## src/rtl/maze_pkg.sv

```systemverilog
// Shared constants and types for the maze access controller.
//   Screen geometry, player box geometry, colour codes, move direction
//   encoding, checker state encoding and the pixel index helper.
package maze_pkg;

    localparam int WIDTH   = 96;
    localparam int HEIGHT  = 64;
    localparam int PSIZE   = 3;
    localparam int STEP    = 1;
    localparam int START_X = 4;
    localparam int START_Y = 4;

    localparam logic [15:0] WALL_COLOUR = 16'hFFFF;
    localparam logic [15:0] GOAL_COLOUR = 16'h001F;
    localparam logic [15:0] PCOLOUR     = 16'hF800;

    typedef enum logic [1:0] {
        DIR_UP    = 2'd0,
        DIR_DOWN  = 2'd1,
        DIR_LEFT  = 2'd2,
        DIR_RIGHT = 2'd3
    } dir_t;

    typedef enum logic [2:0] {
        ST_IDLE   = 3'd0,
        ST_BOUNDS = 3'd1,
        ST_PROBE  = 3'd2,
        ST_WAIT   = 3'd3,
        ST_COMMIT = 3'd4,
        ST_REJECT = 3'd5
    } chk_state_t;

    // Linear ROM index of pixel (x,y); callers keep (x,y) on screen so it never wraps.
    function automatic logic [12:0] pix_idx(input logic [6:0] x, input logic [5:0] y);
        return 13'(y) * 13'(WIDTH) + 13'(x);
    endfunction

endpackage

```

## src/rtl/maze_pix_overlay.sv

```systemverilog
// Display pipe: registers the requested index and composites the ROM pixel with
// the player box.
//   clk, reset          clock, asynchronous active-high reset
//   pix_req, pix_index  display request and index (cycle t0, sampled by the ROM too)
//   rom_data            ROM pixel for the t0 index, present in t1
//   player_x, player_y  player box top-left corner, used as seen in t1
//   pix_data, pix_valid composited pixel, valid in t2
module maze_pix_overlay
    import maze_pkg::*;
(
    input  logic        clk,
    input  logic        reset,
    input  logic        pix_req,
    input  logic [12:0] pix_index,
    input  logic [15:0] rom_data,
    input  logic [6:0]  player_x,
    input  logic [5:0]  player_y,
    output logic [15:0] pix_data,
    output logic        pix_valid
);

    logic        req_q, req_d;
    logic [12:0] idx_q, idx_d;
    logic [15:0] data_q, data_d;
    logic        valid_q, valid_d;
    logic [12:0] base_s;
    logic [12:0] row_start_s;
    logic        inside_s;

    // Box hit test: the box never crosses the right screen edge, so each of its rows is
    // one contiguous index run starting at base + r*WIDTH.
    always_comb begin
        base_s      = pix_idx(player_x, player_y);
        row_start_s = base_s;
        inside_s    = 1'b0;
        for (int r = 0; r < PSIZE; r++) begin
            row_start_s = base_s + 13'(r * WIDTH);
            if ((idx_q >= row_start_s) && (idx_q < row_start_s + 13'(PSIZE))) begin
                inside_s = 1'b1;
            end else begin
                inside_s = inside_s;
            end
        end
    end

    // Next-state of the two pipe stages; pix_data holds between valid beats.
    always_comb begin
        req_d   = pix_req;
        idx_d   = pix_index;
        valid_d = req_q;
        data_d  = data_q;
        if (req_q) begin
            data_d = inside_s ? PCOLOUR : rom_data;
        end else begin
            data_d = data_q;
        end
    end

    // Pipe registers.
    always_ff @(posedge clk or posedge reset) begin
        if (reset) begin
            req_q   <= 1'b0;
            idx_q   <= 13'd0;
            data_q  <= 16'd0;
            valid_q <= 1'b0;
        end else begin
            req_q   <= req_d;
            idx_q   <= idx_d;
            data_q  <= data_d;
            valid_q <= valid_d;
        end
    end

    assign pix_data  = data_q;
    assign pix_valid = valid_q;

endmodule

```

## src/rtl/maze_access_ctrl.sv

```systemverilog
// Maze ROM port sharing between the OLED pixel requester and the player move checker.
//   Display requests always own the ROM port; the checker probes the leading edge of
//   the target box only in cycles without a display request.
//   clk, reset                         clock, asynchronous active-high reset
//   pix_req, pix_index / pix_data, pix_valid   display side
//   move_req, move_dir / move_busy, move_done, move_blocked   move side
//   player_x, player_y                 current box position
//   rom_index / rom_data               ROM port (1-cycle read latency)
//   goal_reached                       sticky goal flag
// Build option: define MAZE_GOAL_DETECT_EN to enable goal detection; otherwise
// goal_reached is tied low.
module maze_access_ctrl
    import maze_pkg::*;
(
    input  logic        clk,
    input  logic        reset,
    input  logic        pix_req,
    input  logic [12:0] pix_index,
    output logic [15:0] pix_data,
    output logic        pix_valid,
    input  logic        move_req,
    input  logic [1:0]  move_dir,
    output logic        move_busy,
    output logic        move_done,
    output logic        move_blocked,
    output logic [6:0]  player_x,
    output logic [5:0]  player_y,
    output logic [12:0] rom_index,
    input  logic [15:0] rom_data,
    output logic        goal_reached
);

    chk_state_t  state_q, state_d;
    dir_t        dir_q, dir_d;
    logic [1:0]  k_q, k_d;
    logic [6:0]  px_q, px_d;
    logic [5:0]  py_q, py_d;
    logic        done_q, done_d;
    logic        blocked_q, blocked_d;
    logic [12:0] rom_index_q, rom_index_d;
    logic [6:0]  tx_s, probe_x_s;
    logic [5:0]  ty_s, probe_y_s;
    logic        in_bounds_s;
    logic        busy_s;
`ifdef MAZE_GOAL_DETECT_EN
    logic        goal_q, goal_d;
    logic        goal_seen_q, goal_seen_d;
`endif

    // Target position of the latched move and whether it stays on screen.
    always_comb begin
        tx_s        = px_q;
        ty_s        = py_q;
        in_bounds_s = 1'b1;
        case (dir_q)
            DIR_UP:    if (py_q < 6'(STEP)) in_bounds_s = 1'b0; else ty_s = py_q - 6'(STEP);
            DIR_DOWN:  if (py_q > 6'(HEIGHT - PSIZE - STEP)) in_bounds_s = 1'b0; else ty_s = py_q + 6'(STEP);
            DIR_LEFT:  if (px_q < 7'(STEP)) in_bounds_s = 1'b0; else tx_s = px_q - 7'(STEP);
            DIR_RIGHT: if (px_q > 7'(WIDTH - PSIZE - STEP)) in_bounds_s = 1'b0; else tx_s = px_q + 7'(STEP);
            default:   in_bounds_s = 1'b0;
        endcase
    end

    // k-th pixel on the leading edge of the target box.
    always_comb begin
        probe_x_s = tx_s;
        probe_y_s = ty_s;
        case (dir_q)
            DIR_UP:    probe_x_s = tx_s + 7'(k_q);
            DIR_DOWN: begin
                probe_x_s = tx_s + 7'(k_q);
                probe_y_s = ty_s + 6'(PSIZE - 1);
            end
            DIR_LEFT:  probe_y_s = ty_s + 6'(k_q);
            DIR_RIGHT: begin
                probe_x_s = tx_s + 7'(PSIZE - 1);
                probe_y_s = ty_s + 6'(k_q);
            end
            default:   probe_x_s = tx_s;
        endcase
    end

    // ROM port arbiter: display first, then a pending probe, else hold the last address.
    always_comb begin
        if (pix_req) begin
            rom_index_d = pix_index;
        end else if (state_q == ST_PROBE) begin
            rom_index_d = pix_idx(probe_x_s, probe_y_s);
        end else begin
            rom_index_d = rom_index_q;
        end
    end

`ifdef MAZE_GOAL_DETECT_EN
    assign busy_s = (state_q != ST_IDLE) || goal_q;
`else
    assign busy_s = (state_q != ST_IDLE);
`endif

    // Checker FSM next-state and pulse outputs.
    always_comb begin
        state_d   = state_q;
        dir_d     = dir_q;
        k_d       = k_q;
        px_d      = px_q;
        py_d      = py_q;
        done_d    = 1'b0;
        blocked_d = 1'b0;
`ifdef MAZE_GOAL_DETECT_EN
        goal_d      = goal_q;
        goal_seen_d = goal_seen_q;
`endif
        case (state_q)
            ST_IDLE: begin
                if (move_req && !busy_s) begin
                    dir_d   = dir_t'(move_dir);
                    state_d = ST_BOUNDS;
`ifdef MAZE_GOAL_DETECT_EN
                    goal_seen_d = 1'b0;
`endif
                end else begin
                    state_d = ST_IDLE;
                end
            end
            ST_BOUNDS: begin
                if (!in_bounds_s) begin
                    state_d = ST_REJECT;
                end else begin
                    k_d     = 2'd0;
                    state_d = ST_PROBE;
                end
            end
            ST_PROBE: begin
                // The probe address only reaches the ROM in a cycle without a display request.
                if (!pix_req) state_d = ST_WAIT; else state_d = ST_PROBE;
            end
            ST_WAIT: begin
                if (rom_data == WALL_COLOUR) begin
                    state_d = ST_REJECT;
                end else begin
`ifdef MAZE_GOAL_DETECT_EN
                    if (rom_data == GOAL_COLOUR) goal_seen_d = 1'b1; else goal_seen_d = goal_seen_q;
`endif
                    k_d = k_q + 2'd1;
                    if (k_d == 2'(PSIZE)) state_d = ST_COMMIT; else state_d = ST_PROBE;
                end
            end
            ST_COMMIT: begin
                px_d    = tx_s;
                py_d    = ty_s;
                done_d  = 1'b1;
                state_d = ST_IDLE;
`ifdef MAZE_GOAL_DETECT_EN
                goal_d = goal_q | goal_seen_q;
`endif
            end
            ST_REJECT: begin
                blocked_d = 1'b1;
                state_d   = ST_IDLE;
            end
            default: state_d = ST_IDLE;
        endcase
    end

    // Checker state, position, pulses and held ROM address.
    always_ff @(posedge clk or posedge reset) begin
        if (reset) begin
            state_q     <= ST_IDLE;
            dir_q       <= DIR_UP;
            k_q         <= 2'd0;
            px_q        <= 7'(START_X);
            py_q        <= 6'(START_Y);
            done_q      <= 1'b0;
            blocked_q   <= 1'b0;
            rom_index_q <= 13'd0;
`ifdef MAZE_GOAL_DETECT_EN
            goal_q      <= 1'b0;
            goal_seen_q <= 1'b0;
`endif
        end else begin
            state_q     <= state_d;
            dir_q       <= dir_d;
            k_q         <= k_d;
            px_q        <= px_d;
            py_q        <= py_d;
            done_q      <= done_d;
            blocked_q   <= blocked_d;
            rom_index_q <= rom_index_d;
`ifdef MAZE_GOAL_DETECT_EN
            goal_q      <= goal_d;
            goal_seen_q <= goal_seen_d;
`endif
        end
    end

    maze_pix_overlay u_overlay (
        .clk       (clk),
        .reset     (reset),
        .pix_req   (pix_req),
        .pix_index (pix_index),
        .rom_data  (rom_data),
        .player_x  (px_q),
        .player_y  (py_q),
        .pix_data  (pix_data),
        .pix_valid (pix_valid)
    );

    assign rom_index    = rom_index_d;
    assign move_busy    = busy_s;
    assign move_done    = done_q;
    assign move_blocked = blocked_q;
    assign player_x     = px_q;
    assign player_y     = py_q;
`ifdef MAZE_GOAL_DETECT_EN
    assign goal_reached = goal_q;
`else
    assign goal_reached = 1'b0;
`endif

endmodule
```

## config.mk

```make
export PLATFORM = asap7
export DESIGN_NAME = maze_access_ctrl
export DESIGN_NICKNAME = d
export VERILOG_FILES = /design/src/rtl/maze_pkg.sv /design/src/rtl/maze_pix_overlay.sv /design/src/rtl/maze_access_ctrl.sv
export SDC_FILE = /design/constraint.sdc
export NUM_CORES = 1
export LEC_CHECK = 0
export BUFFER_PORTS_ARGS = -buffer_cell BUFx2_ASAP7_75t_R
export CORE_UTILIZATION = 38
export CORNER = BC
export CTS_CLUSTER_SIZE = 12
export DETAILED_ROUTE_END_ITERATION = 6
export PLACE_DENSITY = 0.61
export SYNTH_ARGS = -nofsm -noshare
export SYNTH_HDL_FRONTEND = slang
export SYNTH_SLANG_ARGS = --single-unit
```

## constraint.sdc

```tcl
# times in ps, capacitances in fF
create_clock -name clk -period 640 [get_ports clk]
set_clock_uncertainty 20 [all_clocks]
set_input_delay 128 -clock clk [delete_from_list [all_inputs] [get_ports clk]]
set_output_delay 128 -clock clk [all_outputs]
set_load 3 [all_outputs]
```

# --- Word level (Yosys, flattened, before mapping) ---
# Cells that the tools add are included.
classes:
  eq_ne: 12
  add_sub_neg: 16
  mul: 2
  n_reduce_logical: 13
  mux: 30
  order_cmp: 10
ops:
  columns: ["op", "count"]
  rows:
  - ["13-bit by 2-bit adder with 13-bit output (second input constant)", 3]
  - ["13-bit greater-or-equal comparator", 3]
  - ["13-bit < comparator", 3]
  - ["7-bit one-hot mux with 2 select lines", 2]
  - ["13-bit by 7-bit adder with 13-bit output", 2]
  - ["13-bit 2-to-1 mux", 2]
  - ["6-bit one-hot mux with 2 select lines", 2]
  - ["16-bit == test (second input constant)", 1]
  - ["6-bit by 2-bit multiplier with 8-bit output (second input constant)", 2]
  - ["16-bit 2-to-1 mux", 1]
  - ["7-bit 2-to-1 mux", 2]
  - ["13-bit by 7-bit adder with 13-bit output (second input constant)", 1]
  - ["13-bit by 8-bit adder with 13-bit output (second input constant)", 1]
  - ["6-bit 2-to-1 mux", 2]
  - ["3-bit one-hot mux with 4 select lines", 1]
  - ["1-bit 2-to-1 mux", 11]
  - ["3-bit 2-to-1 mux", 3]
  - ["7-bit by 1-bit adder with 7-bit output (second input constant)", 1]
  - ["7-bit by 2-bit adder with 7-bit output", 1]
  - ["7-bit by 2-bit adder with 7-bit output (second input constant)", 1]
  - ["7-bit > comparator (second input constant)", 1]
  - ["7-bit by 1-bit < comparator with 1-bit output (second input constant)", 1]
  - ["7-bit by 1-bit subtractor with 7-bit output (second input constant)", 1]
  - ["6-bit by 1-bit adder with 6-bit output (second input constant)", 1]
  - ["other kinds (24)", 34]
totals:
  wordCells: 95
  register_bits: 66
  out_inout_bits: 47
  in_bits: 35

# --- Logic depth before layout (Yosys ltp) ---
# Gate-level depths: netlist of run 1.
depth:
  ltp_word: 9
  depth_mapped: 21
  mapped_depth_nobuf: 18

# --- By module ---
# From an unflattened synthesis of run 1, not the netlist that was laid out.
hier_totals:
  cells_unflattened: 831
  area_unflattened_um2: 105.063
by_module_without_submodules:
  columns: ["mod", "n_inst", "area_per_inst_um2", "cells_per_inst", "seq_area_each_um2"]
  rows:
  - ["maze_access_ctrl", 1, 56.541, 454, 13.268]
  - ["maze_pix_overlay", 1, 48.522, 377, 11.751]

# --- Least setup slack after synthesis of run 1 ---
# OpenSTA, ideal clock, no wires.
synth_path:
  path_kind: "reg2out"
  start: "reg px_q[3] (netlist: player_x[3])"
  end: "out rom_index[7]"
  required_ps: 492.0
  t_arrival_ps: 454.0
  path_slack_ps: 38.0
  n_path_buf: 2
  path_stages_with_launch: 21
  cell_sequence: "DFFASRHQNx1 > BUFx6f > AND4x2 > AOI211x1 > AOI21x1 > AO21x1 > OR2x2 > FAx1 > INVx1 > AO21x1 > OR3x1 > XNOR2x2 > AO221x1 > BUFx6f > NAND2x1 > FAx1 > XNOR2x2 > XNOR2x2 > NAND2x1 > OA211x2 > AO21x1"
synth_via:
  elab_chain_cells: 8
  elab_cells_between_ends: 13
  cone_classes: "add/sub (5); order compare (2); mux (6)"
synth_lines:
  columns: ["item", "line", "text"]
  rows:
  - ["start, declared", "maze_access_ctrl.sv:36", "logic [6:0] px_q, px_d;"]
  - ["start signal, assigned", "maze_access_ctrl.sv:171", "px_q <= 7'(START_X);"]
  - ["start signal, assigned", "maze_access_ctrl.sv:184", "px_q <= px_d;"]
  - ["7-bit by 1-bit adder with 7-bit output, or another cell as far along", "maze_access_ctrl.sv:59", "DIR_RIGHT: if (px_q > 7'(WIDTH - PSIZE - STEP)) in_bounds_s = 1'b0; else tx_s = px_q + 7'(STEP);"]
  - ["7-bit 2-to-1 mux (on tied branches)", "maze_access_ctrl.sv:59, maze_access_ctrl.sv:58", null]
  - ["7-bit one-hot mux with 2 select lines (*)", "maze_access_ctrl.sv:55", "case (dir_q)"]
  - ["7-bit by 2-bit adder with 7-bit output (on tied branches)", "maze_access_ctrl.sv:69, maze_access_ctrl.sv:71, maze_access_ctrl.sv:76", null]
  - ["7-bit one-hot mux with 2 select lines (*)", "maze_access_ctrl.sv:68", "case (dir_q)"]
  - ["13-bit by 7-bit adder with 13-bit output (*)", "maze_pkg.sv:35", "return 13'(y) * 13'(WIDTH) + 13'(x);"]
  - ["13-bit 2-to-1 mux (*)", "maze_access_ctrl.sv:87", "end else if (state_q == ST_PROBE) begin"]
  - ["13-bit 2-to-1 mux (*)", "maze_access_ctrl.sv:85", "if (pix_req) begin"]
  - ["end, declared", "maze_access_ctrl.sv:28", "output logic [12:0] rom_index,"]
# Mark *: on every way between the ends. The rest lies on a longest branch, timed or not.

# --- Final worst setup path of run 1 ---
layout_path:
  start: "reg py_q[2] (netlist: player_y[2])"
  end: "out rom_index[11]"
layout_via:
  elab_chain_cells: 9
  elab_cells_between_ends: 14
  cone_classes: "add/sub (5); mul (1); order compare (2); mux (6)"
layout_lines:
  columns: ["item", "line", "text"]
  rows:
  - ["start, declared", "maze_access_ctrl.sv:37", "logic [5:0] py_q, py_d;"]
  - ["start signal, assigned", "maze_access_ctrl.sv:172", "py_q <= 6'(START_Y);"]
  - ["start signal, assigned", "maze_access_ctrl.sv:185", "py_q <= py_d;"]
  - ["6-bit by 1-bit adder with 6-bit output, or another cell as far along", "maze_access_ctrl.sv:57", "DIR_DOWN: if (py_q > 6'(HEIGHT - PSIZE - STEP)) in_bounds_s = 1'b0; else ty_s = py_q + 6'(STEP);"]
  - ["6-bit 2-to-1 mux (on tied branches)", "maze_access_ctrl.sv:57, maze_access_ctrl.sv:56", null]
  - ["6-bit one-hot mux with 2 select lines (*)", "maze_access_ctrl.sv:55", null]
  - ["6-bit by 2-bit adder with 6-bit output (on tied branches)", "maze_access_ctrl.sv:72, maze_access_ctrl.sv:74, maze_access_ctrl.sv:77", null]
  - ["6-bit one-hot mux with 2 select lines (*)", "maze_access_ctrl.sv:68", null]
  - ["6-bit by 2-bit multiplier with 8-bit output (*)", "maze_pkg.sv:35", null]
  - ["13-bit by 7-bit adder with 13-bit output (*)", "maze_pkg.sv:35", null]
  - ["13-bit 2-to-1 mux (*)", "maze_access_ctrl.sv:87", null]
  - ["13-bit 2-to-1 mux (*)", "maze_access_ctrl.sv:85", null]
# Marked as above.

==> results.yml, run 1 <==
outcome:
  outcome: "completed"
critical_path:
  cp_num_buf_inv: 2
  rr_worst_depth: 14
  crit_arrival_ps: 479
  crit_slowest_cell: "DFFASRHQNx1"
  r2r_start: "player_x[5]$_DFFE_PP0P_"
  crit_chain: "OR4x1, OAI21x1, OR3x1, AO21x1, FAx1, BUFx3, XNOR2x2, AOI221x1, AND3x1, NOR2x1, XNOR2x2, AO31x2, OR4x1, OA211x2, BUFx2"
  cp_top_family: "compound AO/OA/AOI/OAI gates"
  path_depth: 15
  crit_start: "player_y[2]$_DFFE_PP1P_"
  critical_path.max_stage_delay_ps: 58
  cp.required_ps: 492
  reg2reg_to: "u_overlay.pix_data[3]$_DFFE_PP0P_"
  rrSetupSlack_ps: 88
  start_kind: "flop"
  path_max_fanout: 7
  worstSetupPathType: "reg2out"
  end_kind: "output pin"
hold_path:
  whs_path_depth: 3
  hold_start: "u_overlay.pix_data[6]$_DFFE_PP0P_"
  min_to: "u_overlay.pix_data[6]$_DFFE_PP0P_"
  hold_class: "reg2reg"
job:
  maxCapViolations: 0
final_layout:
  post-route-util_pct: 43.0
  drive_gt1_share_pct: 42.1
  antennaDiodeCount: 0
  syn_to_final_growth_pct: 11.4
  final_nets: 1032
  final_cells: 1122
floorplan:
  rows: 62
  die_area_sq_um: 360
  die_w_microns: 19.0
  core-area_sq_um: 283
  pin_count: 82
  die_h_microns: 19.0
  start_util_pct: 38.6
timing:
  timing.final.ws_setup_ps: 13.1
  hold_viol_final: 0
  slew_headroom_pct: 49.4
  whs_ps: 26.4
  final.period_utilization_pct: 98.0
  max_freq_ghz: 1.60
  layout_min_cycle_time_ps: 627
  worstMarginPinSlew_ps: 162
  setup_violations: 0
  drv_slew: 0
yosys:
  yosysTopAreaCell: "DFFASRHQNx1"
  synth-main-ff-cell: "DFFASRHQNx1"
  seq_area_frac_synth_pct: 22.9
  ys_top_cells_by_area: "DFFASRHQNx1 (23%), XNOR2x2 (5.1%), OA211x2 (5.1%)"
  yosysTopAreaCellShare_pct: 22.9
  yosys.cell_count.top_type: "INVx1"
  syn_area_sq_um: 109
  ys_warn_count: 1
  synthTopCellsByCount: "INVx1 (70), DFFASRHQNx1 (66), NAND2x1 (58)"
  ys_ff_latch: 66
  synth.distinct_cells: 53
  syn_avg_cell_area_sq_um: 0.127
  netlist_instances: 861
  async_reset_ff_share_pct: 100
clocking:
  htree_levels: 3
  path_clk_slew_ps: 20
  root_buffer: "BUFx4"
  holdBufCountCts: 0
  cts.sinks: 66
  cts_tree: "built"
  cts_buffer_depth: 2
  clk_latency_ps: 50
  cts_buffers: 9
route:
  wl_per_cell_microns: 2.26
  final_antenna_net_count: 0
  drt_first_iter_violations: 267
  vias: 8703
  wl_m3_microns: 1320
  wl_m2_microns: 996
  m4RoutedLength_microns: 181
  vias_per_cell: 7.76
  drc_errors: 0
  drt-total-wl_microns: 2540
  first_pass_iters: 4
  top_layer: "M5"
global_route:
  grt_pass1_wl_microns: 3910
  groute.usage.overall_pct: 8.34
  grt_start_max_net_pins: 45
  grt_pass1_vias: 7564
  grt_overflow: 0
placed_design:
  place.gp.congestion: 0.570
  hpwl_microns: 1970
  dpl_worst_slack_ps: 34.8
  portBuffers: 80
  placed_cells: 1085
## metal layers
layer,track usage (%),vias up
M1,-,3289
M2,19.2,4942
M3,17.8,426
M4,1.83,46
M5,1.53,0
M6,0,0
M7,0,-
## cell type report
class	count	area (sq um)
tie cells	67	2.93
clock buffers	10	1.09
multi-input cells	645	74.7
well taps	124	3.62
repair buffers	125	10.0
flip-flops and latches	66	25.0
inverters	79	3.62
fillers	1477	161
clock inverters	6	0.787
## stage by stage
stage,setup TNS (ps),instance area [sq um]
after CTS,0,120
after detailed placement,0,118
after global routing,-0.389,122
final,0,122
after global placement,0,118
after floorplan,0,112
## cell families (layout without fill, tap and decap cells)
logic type	count (synthesis)	in the layout	synth area share, %
AO/OA/AOI/OAI	253	253	29.0
XOR/XNOR	63	63	9.35
adder cells (fa/ha/maj)	9	9	1.35
buffers and inverters	148	220	8.98
flip-flops	66	66	22.9
other	2	67	0.0800
AND/OR/NAND/NOR	320	320	28.4
## layout by cell type (no fill, tap or decap), types with 35 or more instances in the layout
master	instances
BUFx2	81
INVx1	69
DFFASRHQNx1	66
TIEHIx1	66
NAND2x1	58
AO21x1	50
OA211x2	48
OR4x1	47
OA21x2	44
AND3x1	41
AND2x2	40
BUFx3	38
XNOR2x2	35
## registers in the layout, summed over array words and instances (netlist names), 2 cells and up
signal,cells
u_overlay.idx_q,13
player_y,6
state_q,3
player_x,7
rom_index_q,13
u_overlay.pix_data,16
k_q,2
dir_q,2
## worst reg2reg max path, stage delays in order, from the launching register on
cell         delay (ps)
DFFASRHQNx1          60
BUFx3                29
OR2x2                24
FAx1                 48
OR2x2                34
AO21x1               18
AOI221x1             50
AND2x2               41
XOR2x2               28
AO22x1               17
OA222x2              25
OA211x2              20
NOR3x1               58
OR4x1                52
NAND3x1              14
## what timing repair did
item                                    4_1_cts  5_1_grt
resized for setup                             3       11
endpoints found under the setup margin        2        2
endpoints found under the hold margin         0        0
setup buffers                                 4       16
gates cloned                                  0        1
pin swaps                                     1        6
## worst max path at each step
stage	slack [ps]	end
final	13	rom_index[11]
after global routing	-0.4	rom_index[7]
after CTS	2	rom_index[7]
after detailed placement	35	rom_index[7]
after global placement	39	rom_index[7]
after floorplan	38	rom_index[7]
Power of run 1 is not shown: default switching activity piles up to over one toggle a cycle in this logic, so the estimate is an artifact.
==> run 2: changes to the inputs <==
--- a/config.mk
+++ b/config.mk
@@ -11,6 +11,7 @@
 export CTS_CLUSTER_SIZE = 12
 export DETAILED_ROUTE_END_ITERATION = 6
 export PLACE_DENSITY = 0.61
+export SETUP_SLACK_MARGIN = 40.0
 export SYNTH_ARGS = -nofsm -noshare
 export SYNTH_HDL_FRONTEND = slang
 export SYNTH_SLANG_ARGS = --single-unit
==> results.yml, run 2 (synthesis gave the netlist of run 1 again) <==
outcome:
  outcome: "completed"
final_layout:
  final_common_cell: "BUFx2"
  final_nets: 1058
  antennaDiodeCount: 0
  drive_gt1_share_pct: 43.9
  syn_to_final_growth_pct: 13.8
  largest_reg_flops: 16
  final_cell_mix: "BUFx2 (76), BUFx3 (69), INVx1 (68)"
route:
  wl_per_cell_microns: 2.24
  vias_per_cell: 7.59
  wl_m3_microns: 1330
  final_antenna_net_count: 0
  m4RoutedLength_microns: 183
  drt_first_iter_violations: 195
  drc_errors: 0
  wl_m2_microns: 992
  vias: 8710
  first_pass_iters: 4
  drt-total-wl_microns: 2570
critical_path:
  crit_slowest_cell: "DFFASRHQNx1"
  end_kind: "output pin"
  worstSetupPathType: "reg2out"
  worstSetupEndpoint: "rom_index[7]"
  reg2reg_to: "u_overlay.pix_data[2]$_DFFE_PP0P_"
  crit_chain: "OR3x1, OA22x2, OA211x2, AO21x2, OR2x2, FAx1, INVx1, AO21x2, OR4x1, XNOR2x1, AO221x1, INVx1, FAx1, XNOR2x2, XNOR2x2, NAND2x1, OA211x2, AO21x1, BUFx3"
  cp_top_family: "compound AO/OA/AOI/OAI gates"
  rrSetupSlack_ps: 77
  cp.required_ps: 492
  critical_path.max_stage_delay_ps: 49
  r2r_start: "player_y[0]$_DFFE_PP0P_"
  start_kind: "flop"
  rr_worst_depth: 15
  crit_arrival_ps: 471
  path_depth: 19
  crit_start: "player_x[4]$_DFFE_PP0P_"
  path_max_fanout: 3
  cp_num_buf_inv: 3
clocking:
  cts_tree: "built"
  path_clk_slew_ps: 19
  holdBufCountCts: 0
  htree_levels: 3
  cts_buffers: 9
  cts.sinks: 66
  cts_buffer_depth: 2
  root_buffer: "BUFx4"
  clk_latency_ps: 49
timing:
  slew_headroom_pct: 53.4
  hold_viol_final: 0
  drv_slew: 0
  final.period_utilization_pct: 96.7
  worstMarginPinSlew_ps: 149
  tns_ps: 0
  max_freq_ghz: 1.62
  layout_min_cycle_time_ps: 619
  setup_violations: 0
  rsz0062_at_grt: "true"
global_route:
  grt_start_max_net_pins: 41
  grt_pass1_vias: 7813
  grt_pass1_wl_microns: 3970
  grt_overflow: 0
  groute.usage.overall_pct: 8.50
placed_design:
  hpwl_microns: 1960
  portBuffers: 80
  place.gp.congestion: 0.594
floorplan:
  start_util_pct: 38.6
  rows: 62
  die_area_sq_um: 360
  core-area_sq_um: 283
  die_h_microns: 19.0
  pin_count: 82
  die_w_microns: 19.0
hold_path:
  hold_class: "reg2reg"
job:
  maxCapViolations: 0
-- run 2: changes by cell type in the layout (fill, tap and decap cells not counted), sizes merged --
cell     previous run  this run
BUF               135       162
CKINVDC             1         0
-- run 2: worst min-delay path by stage --
stage,from,endpoint,cells past startpoint
after floorplan,k_q[0]$_DFFE_PP0P_,k_q[0]$_DFFE_PP0P_,1
after global placement,u_overlay.pix_data[8]$_DFFE_PP0P_,u_overlay.pix_data[8]$_DFFE_PP0P_,3
after detailed placement,u_overlay.pix_data[8]$_DFFE_PP0P_,u_overlay.pix_data[8]$_DFFE_PP0P_,3
after CTS,u_overlay.pix_data[8]$_DFFE_PP0P_,u_overlay.pix_data[8]$_DFFE_PP0P_,3
after global routing,u_overlay.pix_data[8]$_DFFE_PP0P_,u_overlay.pix_data[8]$_DFFE_PP0P_,3
final,u_overlay.pix_data[8]$_DFFE_PP0P_,u_overlay.pix_data[8]$_DFFE_PP0P_,3
-- run 2: worst register-to-register path, stage by stage (launching register included) --
cell and delay, ps:
DFFASRHQNx1 58, BUFx6f 22, BUFx3 14, OR2x2 18, FAx1 52, INVx1 21
AO21x1 22, AND4x1 15, OR4x1 66, XOR2x2 50, AO22x1 22, OA222x2 24
AOI211x1 13, NOR3x1 65, OR4x1 54, NAND3x1 15
-- run 2: per-layer routing --
layer / track usage (%) / part of all wire (%) / up-vias
M2: 19.1 / 39 / 4882
M4: 1.73 / 7.1 / 61
M5: 2.18 / 2.4 / 0
M7: 0 / 0 / -
M3: 18.1 / 52 / 429
M1: - / - / 3338
M6: 0 / 0 / 0
-- run 2: timing repair --
action,in CTS,in global routing
setup endpoints to repair,8,7
resized for setup,11,9
endpoints found under the hold margin,0,0
setup buffers,36,12
pin swaps,14,16
-- run 2: final cells by class --
type	count	area, sq um
clock inverters	5	0.437
repair buffers	151	12.5
flip-flops and latches	66	25.0
well taps	124	3.62
tie cells	67	2.93
clock buffers	11	1.33
multi-input cells	645	75.0
inverters	79	3.63
fillers	1475	159
-- run 2: per-stage QoR --
stage	utilization, %	hold slack [ps]	std cells	cell area, sq um	setup slack, ps
3_3_place_gp	41.5	26.2	1084	118	41.1
3_5_place_dp	41.5	26.5	1084	118	38.2
4_1_cts	43.5	26.7	1136	123	19.2
2_1_floorplan	-	23.2	926	112	40.5
5_1_grt	44.0	28.7	1148	124	8.53
6_report	44.0	26.3	1148	124	21.4
Power of run 2 is left out for the same reason.
